File: src/rtl/mult_arbiter.sv
// mult_arbiter: two-port round-robin sequencer in front of the 8x8
// sign-magnitude shift-and-add multiplier core. Grants one job at a time,
// loads the core, waits for its finish flag and returns the product with a
// one-cycle acknowledge to the requesting port.
// Optional RUN-state watchdog: define MULT_ARB_TIMEOUT_EN to build it.
module mult_arbiter #(
  parameter int unsigned TIMEOUT_CYCLES = 31
) (
  input  logic        clk,
  input  logic        rst,
  input  logic        req0,
  input  logic        req1,
  input  logic [7:0]  w0,
  input  logic [7:0]  y0,
  input  logic [7:0]  w1,
  input  logic [7:0]  y1,
  output logic        ack0,
  output logic        ack1,
  output logic [15:0] z0,
  output logic [15:0] z1,
  output logic        err0,
  output logic        err1,
  output logic        mul_load,
  output logic [7:0]  mul_w,
  output logic [7:0]  mul_y,
  input  logic        mul_finish,
  input  logic [15:0] mul_z,
  output logic        busy,
  output logic        grant_id
);

  typedef enum logic [1:0] {
    IDLE = 2'd0,
    LOAD = 2'd1,
    RUN  = 2'd2,
    RESP = 2'd3
  } state_t;

  if (TIMEOUT_CYCLES < 9 || TIMEOUT_CYCLES > 255) begin : g_bad_timeout
    $error("mult_arbiter: TIMEOUT_CYCLES must be within 9..255");
  end

  state_t r_state;
  logic   r_last;
  logic   w_any;
  logic   w_pick;
  logic   w_tmo;

`ifdef MULT_ARB_TIMEOUT_EN
  localparam logic [7:0] LP_WDOG_LAST = 8'(TIMEOUT_CYCLES - 1);
  logic [7:0] r_wdog;
  logic       r_err0;
  logic       r_err1;

  assign w_tmo = (r_wdog == LP_WDOG_LAST);
  assign err0  = r_err0;
  assign err1  = r_err1;
`else
  assign w_tmo = 1'b0;
  assign err0  = 1'b0;
  assign err1  = 1'b0;
`endif

  // Round-robin pick: a lone request wins; on a tie the port not served last wins
  always_comb begin
    w_any  = req0 | req1;
    w_pick = 1'b0;
    if (req0 && req1) begin
      w_pick = ~r_last;
    end else begin
      w_pick = req1;
    end
  end

  // Sequencer FSM with registered outputs
  always_ff @(posedge clk) begin
    if (rst) begin
      r_state  <= IDLE;
      r_last   <= 1'b1;
      ack0     <= 1'b0;
      ack1     <= 1'b0;
      z0       <= '0;
      z1       <= '0;
      mul_load <= 1'b0;
      mul_w    <= '0;
      mul_y    <= '0;
      busy     <= 1'b0;
      grant_id <= 1'b0;
`ifdef MULT_ARB_TIMEOUT_EN
      r_wdog   <= '0;
      r_err0   <= 1'b0;
      r_err1   <= 1'b0;
`endif
    end else begin
      ack0     <= 1'b0;
      ack1     <= 1'b0;
      mul_load <= 1'b0;
`ifdef MULT_ARB_TIMEOUT_EN
      r_err0   <= 1'b0;
      r_err1   <= 1'b0;
`endif
      unique case (r_state)
        IDLE: begin
          if (w_any) begin
            grant_id <= w_pick;
            mul_w    <= w_pick ? w1 : w0;
            mul_y    <= w_pick ? y1 : y0;
            mul_load <= 1'b1;
            busy     <= 1'b1;
            r_state  <= LOAD;
          end
        end
        LOAD: begin
`ifdef MULT_ARB_TIMEOUT_EN
          r_wdog  <= '0;
`endif
          r_state <= RUN;
        end
        RUN: begin
          if (mul_finish) begin
            if (grant_id) begin
              z1   <= mul_z;
              ack1 <= 1'b1;
            end else begin
              z0   <= mul_z;
              ack0 <= 1'b1;
            end
            r_state <= RESP;
          end else if (w_tmo) begin
            // Watchdog abort: zero product, err qualifies the ack
            if (grant_id) begin
              z1   <= '0;
              ack1 <= 1'b1;
`ifdef MULT_ARB_TIMEOUT_EN
              r_err1 <= 1'b1;
`endif
            end else begin
              z0   <= '0;
              ack0 <= 1'b1;
`ifdef MULT_ARB_TIMEOUT_EN
              r_err0 <= 1'b1;
`endif
            end
            r_state <= RESP;
          end else begin
`ifdef MULT_ARB_TIMEOUT_EN
            r_wdog <= r_wdog + 8'd1;
`endif
          end
        end
        RESP: begin
          r_last  <= grant_id;
          busy    <= 1'b0;
          r_state <= IDLE;
        end
        default: r_state <= IDLE;
      endcase
    end
  end

endmodule

File: config.mk
export PLATFORM = asap7
export DESIGN_NAME = mult_arbiter
export DESIGN_NICKNAME = d
export VERILOG_FILES = /design/src/rtl/mult_arbiter.sv
export SDC_FILE = /design/constraint.sdc
export NUM_CORES = 1
export LEC_CHECK = 0
export ABC_AREA = 1
export BUFFER_PORTS_ARGS = -buffer_cell BUFx2_ASAP7_75t_R
export CAP_MARGIN = 5
export CORE_ASPECT_RATIO = 0.9
export CORE_MARGIN = 2
export CORE_UTILIZATION = 48
export CORNER = TC
export CTS_BUF_LIST = BUFx16f_ASAP7_75t_R
export DETAILED_ROUTE_END_ITERATION = 7
export PLACE_DENSITY = 0.8
export SETUP_SLACK_MARGIN = 30.0
export SYNTH_ARGS = -nofsm -noshare
export SYNTH_HDL_FRONTEND = slang
export SYNTH_SLANG_ARGS = --single-unit
File: constraint.sdc
# times in ps, capacitances in fF
create_clock -name clk -period 190 [get_ports clk]
set_input_delay 47.5 -clock clk [delete_from_list [all_inputs] [get_ports clk]]
set_output_delay 47.5 -clock clk [all_outputs]
set_load 3 [all_outputs]
==> results of run 1 <==
area by class of cell:
cell class | count | area (sq um)
Clock inverter | 3 | 0.1750
Tie cell | 2 | 0.08748
Sequential cell | 56 | 16.34
Timing Repair Buffer | 211 | 20.91
Fill cell | 430 | 22.29
Multi-Input combinational cell | 182 | 22.64
Tap cell | 66 | 1.925
Inverter | 90 | 4.476
Clock buffer | 5 | 1.604
tightest hold or removal path, delay by kind of cell:
| family | cells | cell delay [ps] |
|---|---|---|
| buffers and inverters | 1 | 15 |
| AO/OA/AOI/OAI | 1 | 10 |
| AND/OR/NAND/NOR | 1 | 12 |
cell usage after synthesis (all sizes together):
master   n
NAND2   20
INV     90
NOR3     1
NOR2     5
OA21     1
AO21     1
NAND3   33
OAI21   65
AND3     3
OR3      1
AND4     1
BUF     28
TIELO    1
AOI21   49
DFFHQN  56
AND2     2
worst paths after layout:
| check | from | to | slack, ps |
|---|---|---|---|
| setup / recovery | r_state[1]$_SDFFE_PP0P_ | z1[10]$_SDFFE_PP0P_ | -19 |
| hold / removal | y0[7] | mul_y[7]$_SDFFE_PP0P_ | 30 |
| hold reg to reg | mul_y[4]$_SDFFE_PP0P_ | mul_y[4]$_SDFFE_PP0P_ | 68 |
| setup reg to reg | r_state[1]$_SDFFE_PP0P_ | z1[10]$_SDFFE_PP0P_ | -19 |
layer usage:
layer  routed length (um)  vias to the layer above  share of wire, %
M1                      -                     1482                 -
M2                    380                     1850                33
M3                    575                      200                50
M4                     96                       95               8.4
M5                     91                        2               8.0
M6                      0                        0                 0
M7                      0                        -                 0
report_power, final:
part / switching (mW) / internal [mW]
Sequential: 0.00874 / 0.384
Clock: 0.130 / 0.187
Combinational: 0.173 / 0.148
Total: 0.312 / 0.718
sequential cells by signal, indices dropped and copies added, names as in the netlist:
signal,count
z0,16
r_last,1
grant_id,1
mul_w,8
z1,16
busy,1
ack1,1
mul_y,8
r_state,2
ack0,1
mul_load,1
per-stage QoR:
step	utilization (%)	power, mW	TNS, ps	instances	setup slack [ps]
after global placement	61.73	0.6475	-366.7	529	-10.97
final	75.35	1.030	-771.1	615	-19.22
after global routing	75.35	1.058	-1030	615	-23.05
after CTS	72.53	1.015	-217.1	589	-6.652
after floorplan	-	0.5887	-656.7	358	-17.36
after detailed placement	61.73	0.6507	-487.3	529	-14.09
logic make-up after synthesis:
group           share of synthesized area [%]
compound gates                          29.87
buf+inv                                 15.01
other cells                           0.09687
flops                                   36.16
simple gates                            18.86
timing repair:
| item | 4_1_cts | 5_1_grt |
|---|---|---|
| cloned | 4 | 1 |
| pin swaps | 2 | 11 |
| endpoints found under the setup margin | 109 | 109 |
| setup buffers | 48 | 25 |
| gates resized for setup | 122 | 10 |
==> summary.txt, run 1 <==
Clocking
  • Cts bufs inserted: 5
  • CTS Root Buffer Type: BUFx16f
  • Skew-Pair Late Insertion Delay: 42 ps
  • Worst-case clock buffer depth: 2
  • Total clock sinks: 56
  • CTS tree: done
  • Hold_buf cts: 0
  • # H-tree levels: 2
  • CTS clk-pin slew, worst paths: 15 ps

Setup path
  • Crit path DAT: 233 ps
  • CP delay by family, top: buffers and inverters
  • CP max stage delay: 57 ps
  • Worst path most repeated cell: BUFx6f
  • Crit path max fanout: 7
  • CP Launch Type: register
  • Slowest CP cell: DFFHQNx1
  • Crit-path cells: BUFx3, BUFx6f, INVx4, NAND3x2, BUFx6f, OAI21x1, AOI21x1
  • Crit path required time: 214 ps
  • Worst Reg-to-Reg Cells: 7
  • Critical Path Stages: 7
  • Kind of critical path: register to register
  • WP buf/inv: 4
  • Crit. End Element: register

Layout
  • Ant diodes: 0
  • Share of layout cells above drive strength 1: 47.72%
  • Commonest non-fill, non-tap cell in the layout: BUFx3
  • Final instance area: 68.16 sq um
  • # nets final: 601
  • Commonest cells after routing, fill and taps aside: BUFx3, OAI21x1, INVx1
  • Layout Area Growth over Synthesis: 50.95%

Synthesis
  • Largest area contributor in the netlist: DFFHQNx1
  • Cells after synthesis: 357
  • Sequential-to-total area share from yosys stat: 36.16%
  • Avg Cell Area, Syn: 0.1265 sq um
  • Number of different library cells in the post-synthesis netlist: 23
  • Area share of the largest cell type after synthesis: 36.16%
  • Synth top area cells: DFFHQNx1, OAI21x1, AOI21x1
  • Yosys warning total: 1
  • Register bit count reported by yosys: 56
  • Post-synthesis cell area: 45.15 sq um

GRT
  • M2 Use GR: 13.92%
  • Most Used Layer, Global Route: M3
  • Largest net degree at the start of global routing: 34
  • GR Overflow Total: 0
  • M4 GRT Util: 2.739%
  • Grt M3 use: 14.44%
  • Vias in the first global route: 3613
  • First-pass GRT wire length: 1757 um
  • Gr usage total: 7.142%

Hold path
  • Hold Crit Class: input port to register
  • Worst hold stages: 3

Place
  • IO Port Bufs: 105
  • Post-DP HPWL: 804.4 um
  • Placed Area: 55.84 sq um
  • RePlAce Congestion: 0.5307

STA
  • Final setup violation count: 53
  • RSZ-0062 raised after global routing: true
  • Max_slew headroom: 67.94%
  • Min Hold Slack: 30.07 ps
  • Final Skew: 3.790 ps
  • Fin. Hold Viols: 0
  • Fmax: 4780 MHz
  • Final Cycle Share: 110.1%
  • Worst slew pin tran: 102.6 ps
  • Final worst setup slack: -19.22 ps
  • Post-layout min period: 209.2 ps
  • Final Slew Violations: 0

Route
  • Drt drc: 0
  • Drt pass-1 iters: 4
  • Total number of vias: 3629
  • 1st-iter DRT viols: 44
  • Antenna-violating nets left: 0
  • Vias per cell: 5.901
  • WL per Instance: 1.860 um
  • DRT Wirelength: 1144 um

Run
  • Max_cap viols: 0

Die
  • DIE WIDTH: 14.22 um
  • Core area: 90.45 sq um
  • Die Span Y: 13.20 um
  • Site Rows: 33
  • Num ports: 108
  • Die ar.: 187.8 sq um
  • Starting Density: 49.92%

Status
  • Status: finished with violations
  • Failing checks: setup timing

Power
  • PwrDens: 15110 nW/um^2
  • Worst VDD drop: 6.555 mV
  • Pleak: 75.77 nW
Note: power is estimated with default switching activity, not from simulation.
==> run 2, diff against run 1 <==
--- a/config.mk
+++ b/config.mk
@@ -10,12 +10,13 @@
 export CAP_MARGIN = 5
 export CORE_ASPECT_RATIO = 0.9
 export CORE_MARGIN = 2
-export CORE_UTILIZATION = 48
+export CORE_UTILIZATION = 53
 export CORNER = TC
 export CTS_BUF_LIST = BUFx16f_ASAP7_75t_R
 export DETAILED_ROUTE_END_ITERATION = 7
-export PLACE_DENSITY = 0.8
+export PLACE_DENSITY = 0.83
 export SETUP_SLACK_MARGIN = 30.0
 export SYNTH_ARGS = -nofsm -noshare
 export SYNTH_HDL_FRONTEND = slang
 export SYNTH_SLANG_ARGS = --single-unit
+export TNS_END_PERCENT = 1
==> constraint.sdc (replaced) <==
# times in ps, capacitances in fF
create_clock -name clk -period 195 [get_ports clk]
set_input_delay 48.75 -clock clk [delete_from_list [all_inputs] [get_ports clk]]
set_output_delay 48.75 -clock clk [all_outputs]
set_load 3 [all_outputs]
==> run 2 against run 1 <==
  * The flow still finishes with violations (setup timing)
  * Non-clock buffer count shrank 72
  * Fmax grew 3.6%
  * Sequential power shrank 2%
  * Wire length shrank 9.3%
  * Worst hold slack gained 1.4 ps
  * Design area shrank 8.6%
  * Clock skew shrank 1.8 ps
  * Combinational power shrank 12%
  * Worst setup slack gained 12 ps
  * Via count shrank 9.3%
  * Core utilization grew 1.7 points
  * Global-route usage is essentially flat
  * Critical endpoint is now z1[1]$_SDFFE_PP0P_
  * Largest power group unchanged
==> summary.txt, run 2 (same netlist as run 1, synthesis figures left out) <==
Layout
  • Ant diodes: 0 (unchanged)
  • # nets final: 529 (was 601)
  • Share of layout cells above drive strength 1: 42.14% (was 47.72%)
  • Commonest cells after routing, fill and taps aside: BUFx6f, OAI21x1, DFFHQNx1 (was BUFx3, OAI21x1, INVx1)
  • Commonest non-fill, non-tap cell in the layout: BUFx6f (was BUFx3)
  • Regs by FF count: z0: 16 flops, z1: 16 flops (unchanged)
  • Final instance area: 62.30 sq um (was 68.16 sq um)
  • Cell Count, Final, Fillers Out: 539 (was 615)
  • Fillers: 398 (was 430)
  • Layout Area Growth over Synthesis: 37.97% (was 50.95%)

GRT
  • Largest net degree at the start of global routing: 36 (was 34)
  • Gr usage total: 7.161% (was 7.142%)
  • GR Overflow Total: 0 (unchanged)
  • Vias in the first global route: 3252 (was 3613)
  • First-pass GRT wire length: 1650 um (was 1757 um)

Setup path
  • Kind of critical path: register to register (unchanged)
  • Crit path DAT: 227 ps (was 233 ps)
  • Crit path required time: 220 ps (was 214 ps)
  • Crit-path cells: BUFx3, INVx4, NAND3x2, BUFx6f, OAI21x1, AOI21x1 (was BUFx3, BUFx6f, INVx4, NAND3x2, BUFx6f, OAI21x1, AOI21x1)
  • Crit path max fanout: 7 (unchanged)
  • Slowest CP cell: DFFHQNx1 (unchanged)
  • WP buf/inv: 3 (was 4)
  • Crit. End Element: register (unchanged)
  • CP max stage delay: 55 ps (was 57 ps)
  • CP delay by family, top: buffers and inverters (unchanged)
  • CP Launch Type: register (unchanged)

Die
  • Die ar.: 175.1 sq um (was 187.8 sq um)
  • Site Rows: 31 (was 33)
  • Starting Density: 55.81% (was 49.92%)
  • Die Span Y: 12.76 um (was 13.20 um)
  • Num ports: 108 (unchanged)
  • DIE WIDTH: 13.73 um (was 14.22 um)
  • Core area: 80.90 sq um (was 90.45 sq um)

STA
  • Final worst setup slack: -7.026 ps (was -19.22 ps)
  • Worst slew pin tran: 92.15 ps (was 102.6 ps)
  • RSZ-0062 raised after global routing: true (unchanged)
  • TNS Setup: -23.26 ps (was -771.1 ps)
  • Max_slew headroom: 71.20% (was 67.94%)
  • Post-layout min period: 202.0 ps (was 209.2 ps)
  • Fmax: 4950 MHz (was 4780 MHz)
  • Final Skew: 2.002 ps (was 3.790 ps)
  • Final setup violation count: 12 (was 53)
  • Fin. Hold Viols: 0 (unchanged)
  • Final Slew Violations: 0 (unchanged)
  • Final Cycle Share: 103.6% (was 110.1%)

Route
  • WL per Instance: 1.926 um (was 1.860 um)
  • Total number of vias: 3291 (was 3629)
  • Drt drc: 0 (unchanged)
  • Vias per cell: 6.106 (was 5.901)
  • DRT Wirelength: 1038 um (was 1144 um)
  • Antenna-violating nets left: 0 (unchanged)
  • Drt pass-1 iters: 4 (unchanged)
  • 1st-iter DRT viols: 53 (was 44)

Power
  • Worst VDD drop: 7.151 mV (was 6.555 mV)
  • PwrDens: 15570 nW/um^2 (was 15110 nW/um^2)
  • Total power: 0.9698 mW (was 1.030 mW)
  • Pleak: 65.81 nW (was 75.77 nW)

Place
  • Placed cell count: 522 (was 529)
  • RePlAce Congestion: 0.5392 (was 0.5307)
  • Post-Place Worst Slack: -9.610 ps (was -14.09 ps)
  • Placed Area: 54.89 sq um (was 55.84 sq um)
  • IO Port Bufs: 105 (unchanged)
  • Post-DP HPWL: 777.9 um (was 804.4 um)

Clocking
  • Skew-Pair Late Insertion Delay: 40 ps (was 42 ps)
  • Cts bufs inserted: 5 (unchanged)
  • CTS clk-pin slew, worst paths: 14 ps (was 15 ps)
  • # H-tree levels: 2 (unchanged)
  • CTS tree: done (unchanged)
  • Worst-case clock buffer depth: 2 (unchanged)
  • CTS Root Buffer Type: BUFx16f (unchanged)
  • Total clock sinks: 56 (unchanged)

Run
  • Max_cap viols: 0 (unchanged)

Status
  • Status: finished with violations (unchanged)
  • Failing checks: setup timing (unchanged)

Hold path
  • Hold Crit Class: input port to register (unchanged)
==> run 2: cell types whose count changed in the layout (fill, tap and decap cells not counted), moves of 2 or more <==
cell and change:
NAND3x2 -3, BUFx12f -2, BUFx6f +24, BUFx4f -4
BUFx3 -89, INVx1 -13, NAND3x1 +3, INVx2 +15
==> run 2: stage by stage <==
| step | util, % | hold WS [ps] |
|---|---|---|
| 5_1_grt | 77.00 | 30.71 |
| 3_3_place_gp | 67.85 | 62.76 |
| 6_report | 77.00 | 31.47 |
| 4_1_cts | 75.49 | 30.88 |
| 3_5_place_dp | 67.85 | 63.49 |
| 2_1_floorplan | - | 58.23 |
==> run 2: repair_timing <==
action                                  CTS  global route
pin swaps                                35            13
resized for setup                       134            33
hold buffers                              0             0
cloned                                    5             0
setup buffers                             4             0
endpoints found under the setup margin  109           109
==> run 2: report_power, final <==
group          leakage, nW  switching [mW]  internal [mW]
logic                 50.7           0.160          0.121
clock network         2.66           0.124          0.181
registers             12.5         0.00976          0.374
total                 65.8           0.294          0.676
==> run 2: area by class of cell <==
type	count	area [sq um]	share of cell area, %
clock buffer	5	1.604	2.574
clock inverter	3	0.1458	0.2340
inverter	90	4.636	7.442
multi-input combinational	182	22.25	35.71
sequential	56	16.34	26.23
tap	62	1.808	2.902
tie	2	0.08748	0.1404
timing repair buffer	139	15.43	24.76
==> run 2: worst reg2reg max path, stage delays in order, from the launching register on <==
cell and delay (ps):
DFFHQNx1 55, BUFx3 29, INVx4 12, NAND3x2 28, BUFx6f 30, OAI21x1 17, AOI21x1 16
==> run 2: path summary, 6_finish.rpt <==
path | slack (ps) | endpoint | from | depth (start not counted)
min reg2reg | 64 | z1[11]$_SDFFE_PP0P_ | z1[11]$_SDFFE_PP0P_ | 3
max reg2reg | -7 | z1[1]$_SDFFE_PP0P_ | r_state[1]$_SDFFE_PP0P_ | 6
max | -7 | z1[1]$_SDFFE_PP0P_ | r_state[1]$_SDFFE_PP0P_ | 6
min | 31 | mul_y[7]$_SDFFE_PP0P_ | y0[7] | 3
==> run 2: metal layers <==
| metal | track usage [%] | wire (um) | up-vias |
|---|---|---|---|
| M5 | 3.875 | 85 | 4 |
| M7 | 0 | 0 | - |
| M4 | 2.666 | 82 | 76 |
| M3 | 14.60 | 509 | 175 |
| M1 | - | - | 1342 |
| M2 | 13.84 | 360 | 1694 |
| M6 | 0 | 0 | 0 |
==> run 3, diff against run 2 <==
--- a/config.mk
+++ b/config.mk
@@ -9,7 +9,6 @@
 export BUFFER_PORTS_ARGS = -buffer_cell BUFx2_ASAP7_75t_R
 export CAP_MARGIN = 5
 export CORE_ASPECT_RATIO = 0.9
-export CORE_MARGIN = 2
 export CORE_UTILIZATION = 53
 export CORNER = TC
 export CTS_BUF_LIST = BUFx16f_ASAP7_75t_R
==> run 3 against run 2 <==
  * The flow still finishes with violations (setup timing)
  * Worst setup slack better by 1.7 ps
  * Final cell count down 0.56%
  * Total power down 1.0%
==> summary.txt, run 3 (same netlist as run 1, synthesis figures left out) <==
Status
  • Status: finished with violations (unchanged)
  • Failing checks: setup timing (unchanged)

Setup path
  • Crit. End Element: register (unchanged)
  • R2R setup slack: -5 ps (was -7 ps)
  • FF-to-FF Start: r_state[1]$_SDFFE_PP0P_ (unchanged)
  • Crit path required time: 220 ps (about the same)
  • Crit path max fanout: 22 (was 7)
  • Kind of critical path: register to register (unchanged)
  • CP Launch Type: register (unchanged)
  • Worst Setup SP: r_state[1]$_SDFFE_PP0P_ (unchanged)
  • Crit path DAT: 225 ps (was 227 ps)

Layout
  • Commonest non-fill, non-tap cell in the layout: OAI21x1 (was BUFx6f)
  • Share of layout cells above drive strength 1: 42.16% (was 42.14%)
  • Commonest cells after routing, fill and taps aside: OAI21x1, DFFHQNx1, BUFx2, BUFx6f (was BUFx6f, OAI21x1, DFFHQNx1)
  • # nets final: 524 (was 529)
  • Ant diodes: 0 (unchanged)
  • Layout Area Growth over Synthesis: 37.00% (was 37.97%)
  • Regs by FF count: z0: 16 flops, z1: 16 flops (unchanged)
  • Final instance area: 61.86 sq um (was 62.30 sq um)

Place
  • Post-DP HPWL: 654.3 um (was 777.9 um)
  • Placed Area: 55.24 sq um (was 54.89 sq um)
  • IO Port Bufs: 105 (unchanged)
  • RePlAce Congestion: 0.5303 (was 0.5392)

STA
  • Post-layout min period: 200.4 ps (was 202.0 ps)
  • Final setup violation count: 40 (was 12)
  • Fin. Hold Viols: 0 (unchanged)
  • Final Skew: 2.596 ps (was 2.002 ps)
  • Final Cycle Share: 102.7% (was 103.6%)
  • Max_slew headroom: 67.42% (was 71.20%)
  • Final worst setup slack: -5.353 ps (was -7.026 ps)
  • Fmax: 4991 MHz (was 4950 MHz)
  • RSZ-0062 raised after global routing: true (unchanged)
  • Worst slew pin tran: 104.3 ps (was 92.15 ps)
  • Final Slew Violations: 0 (unchanged)

Die
  • DIE WIDTH: 11.73 um (was 13.73 um)
  • Num ports: 108 (unchanged)
  • Core area: 83.51 sq um (was 80.90 sq um)
  • Starting Density: 54.07% (was 55.81%)
  • Die ar.: 126.2 sq um (was 175.1 sq um)
  • Die Span Y: 10.76 um (was 12.76 um)
  • Site Rows: 32 (was 31)

Hold path
  • Hold Crit Class: input port to register (unchanged)
  • Worst Min Path Start: y0[7] (unchanged)

Route
  • 1st-iter DRT viols: 70 (was 53)
  • DRT Wirelength: 865 um (was 1038 um)
  • Drt drc: 0 (unchanged)
  • WL per Instance: 1.614 um (was 1.926 um)
  • Antenna-violating nets left: 0 (unchanged)
  • M2 wire length: 300 um (was 360 um)
  • Drt pass-1 iters: 2 (was 4)
  • Vias per cell: 6.004 (was 6.106)
  • Total number of vias: 3218 (was 3291)
  • M3 Routed Length: 428 um (was 509 um)
  • WL M4: 68 um (was 82 um)

Clocking
  • CTS clk-pin slew, worst paths: 12 ps (was 14 ps)
  • # H-tree levels: 2 (unchanged)
  • Hold_buf cts: 0 (unchanged)
  • Cts bufs inserted: 5 (unchanged)
  • Worst-case clock buffer depth: 2 (unchanged)
  • Total clock sinks: 56 (unchanged)
  • CTS tree: done (unchanged)
  • Skew-Pair Late Insertion Delay: 41 ps (was 40 ps)
  • CTS Root Buffer Type: BUFx16f (unchanged)

GRT
  • Vias in the first global route: 3312 (was 3252)
  • GR Overflow Total: 0 (unchanged)
  • First-pass GRT wire length: 1420 um (was 1650 um)
  • Largest net degree at the start of global routing: 26 (was 36)
  • Gr usage total: 8.596% (was 7.161%)

Power
  • Worst VDD drop: 8.038 mV (was 7.151 mV)
  • PwrDens: 15520 nW/um^2 (was 15570 nW/um^2)
  • Pleak: 65.39 nW (was 65.81 nW)
  • Total power: 0.9600 mW (was 0.9698 mW)

Run
  • Max_cap viols: 0 (unchanged)
[run 3: critical path, cell delays in order, from the launching register on]
cell      delay (ps)
DFFHQNx1          68
BUFx3             31
NOR3x2            19
BUFx24            34
NAND3x1           13
AOI21x1           13
[run 3: through the flow]
stage / setup WS, ps / cells / util (%) / TNS (ps) / hold WS, ps
floorplan: -12.36 / 358 / - / -395.2 / 58.23
global placement: -7.104 / 524 / 66.15 / -221.0 / 62.97
detailed placement: -8.376 / 524 / 66.15 / -256.8 / 63.31
CTS: -3.940 / 536 / 72.85 / -54.62 / 31.70
global route: -14.57 / 536 / 74.07 / -445.9 / 31.20
finish: -5.353 / 536 / 74.07 / -106.9 / 32.05
[run 3: path summary, 6_finish.rpt]
kind | endpoint | depth (start not counted)
worst max-delay path | z1[7]$_SDFFE_PP0P_ | 5
worst min-delay path | mul_y[7]$_SDFFE_PP0P_ | 3
worst max register to register | z1[7]$_SDFFE_PP0P_ | 5
worst min register to register | z1[15]$_SDFFE_PP0P_ | 3
[run 3: final cells by class]
class | instances | area (sq um)
Timing Repair Buffer | 134 | 14.93
Inverter | 90 | 4.651
Clock buffer | 5 | 1.604
Sequential cell | 56 | 16.34
Tap cell | 64 | 1.866
Tie cell | 2 | 0.08748
Multi-Input combinational cell | 182 | 22.19
Clock inverter | 3 | 0.1895
Fill cell | 408 | 21.65
[run 3: where the power goes]
group / internal, mW / total, mW / switching (mW)
logic: 0.113 / 0.268 / 0.154
clock network: 0.182 / 0.308 / 0.126
registers: 0.374 / 0.385 / 0.0104
[run 3: per-layer routing]
| layer | share of wire [%] | GRT usage (%) |
|---|---|---|
| M7 | 0 | 0 |
| M6 | 0 | 0 |
| M5 | 7.7 | 3.676 |
| M4 | 7.9 | 3.139 |
| M3 | 49 | 17.96 |
| M2 | 35 | 17.13 |
[run 3: repair_timing]
action / CTS / global route
gates resized for setup: 118 / 28
cloned: 1 / 0
setup endpoints to repair: 109 / 109
pin swaps: 11 / 6
setup buffers: 3 / 0
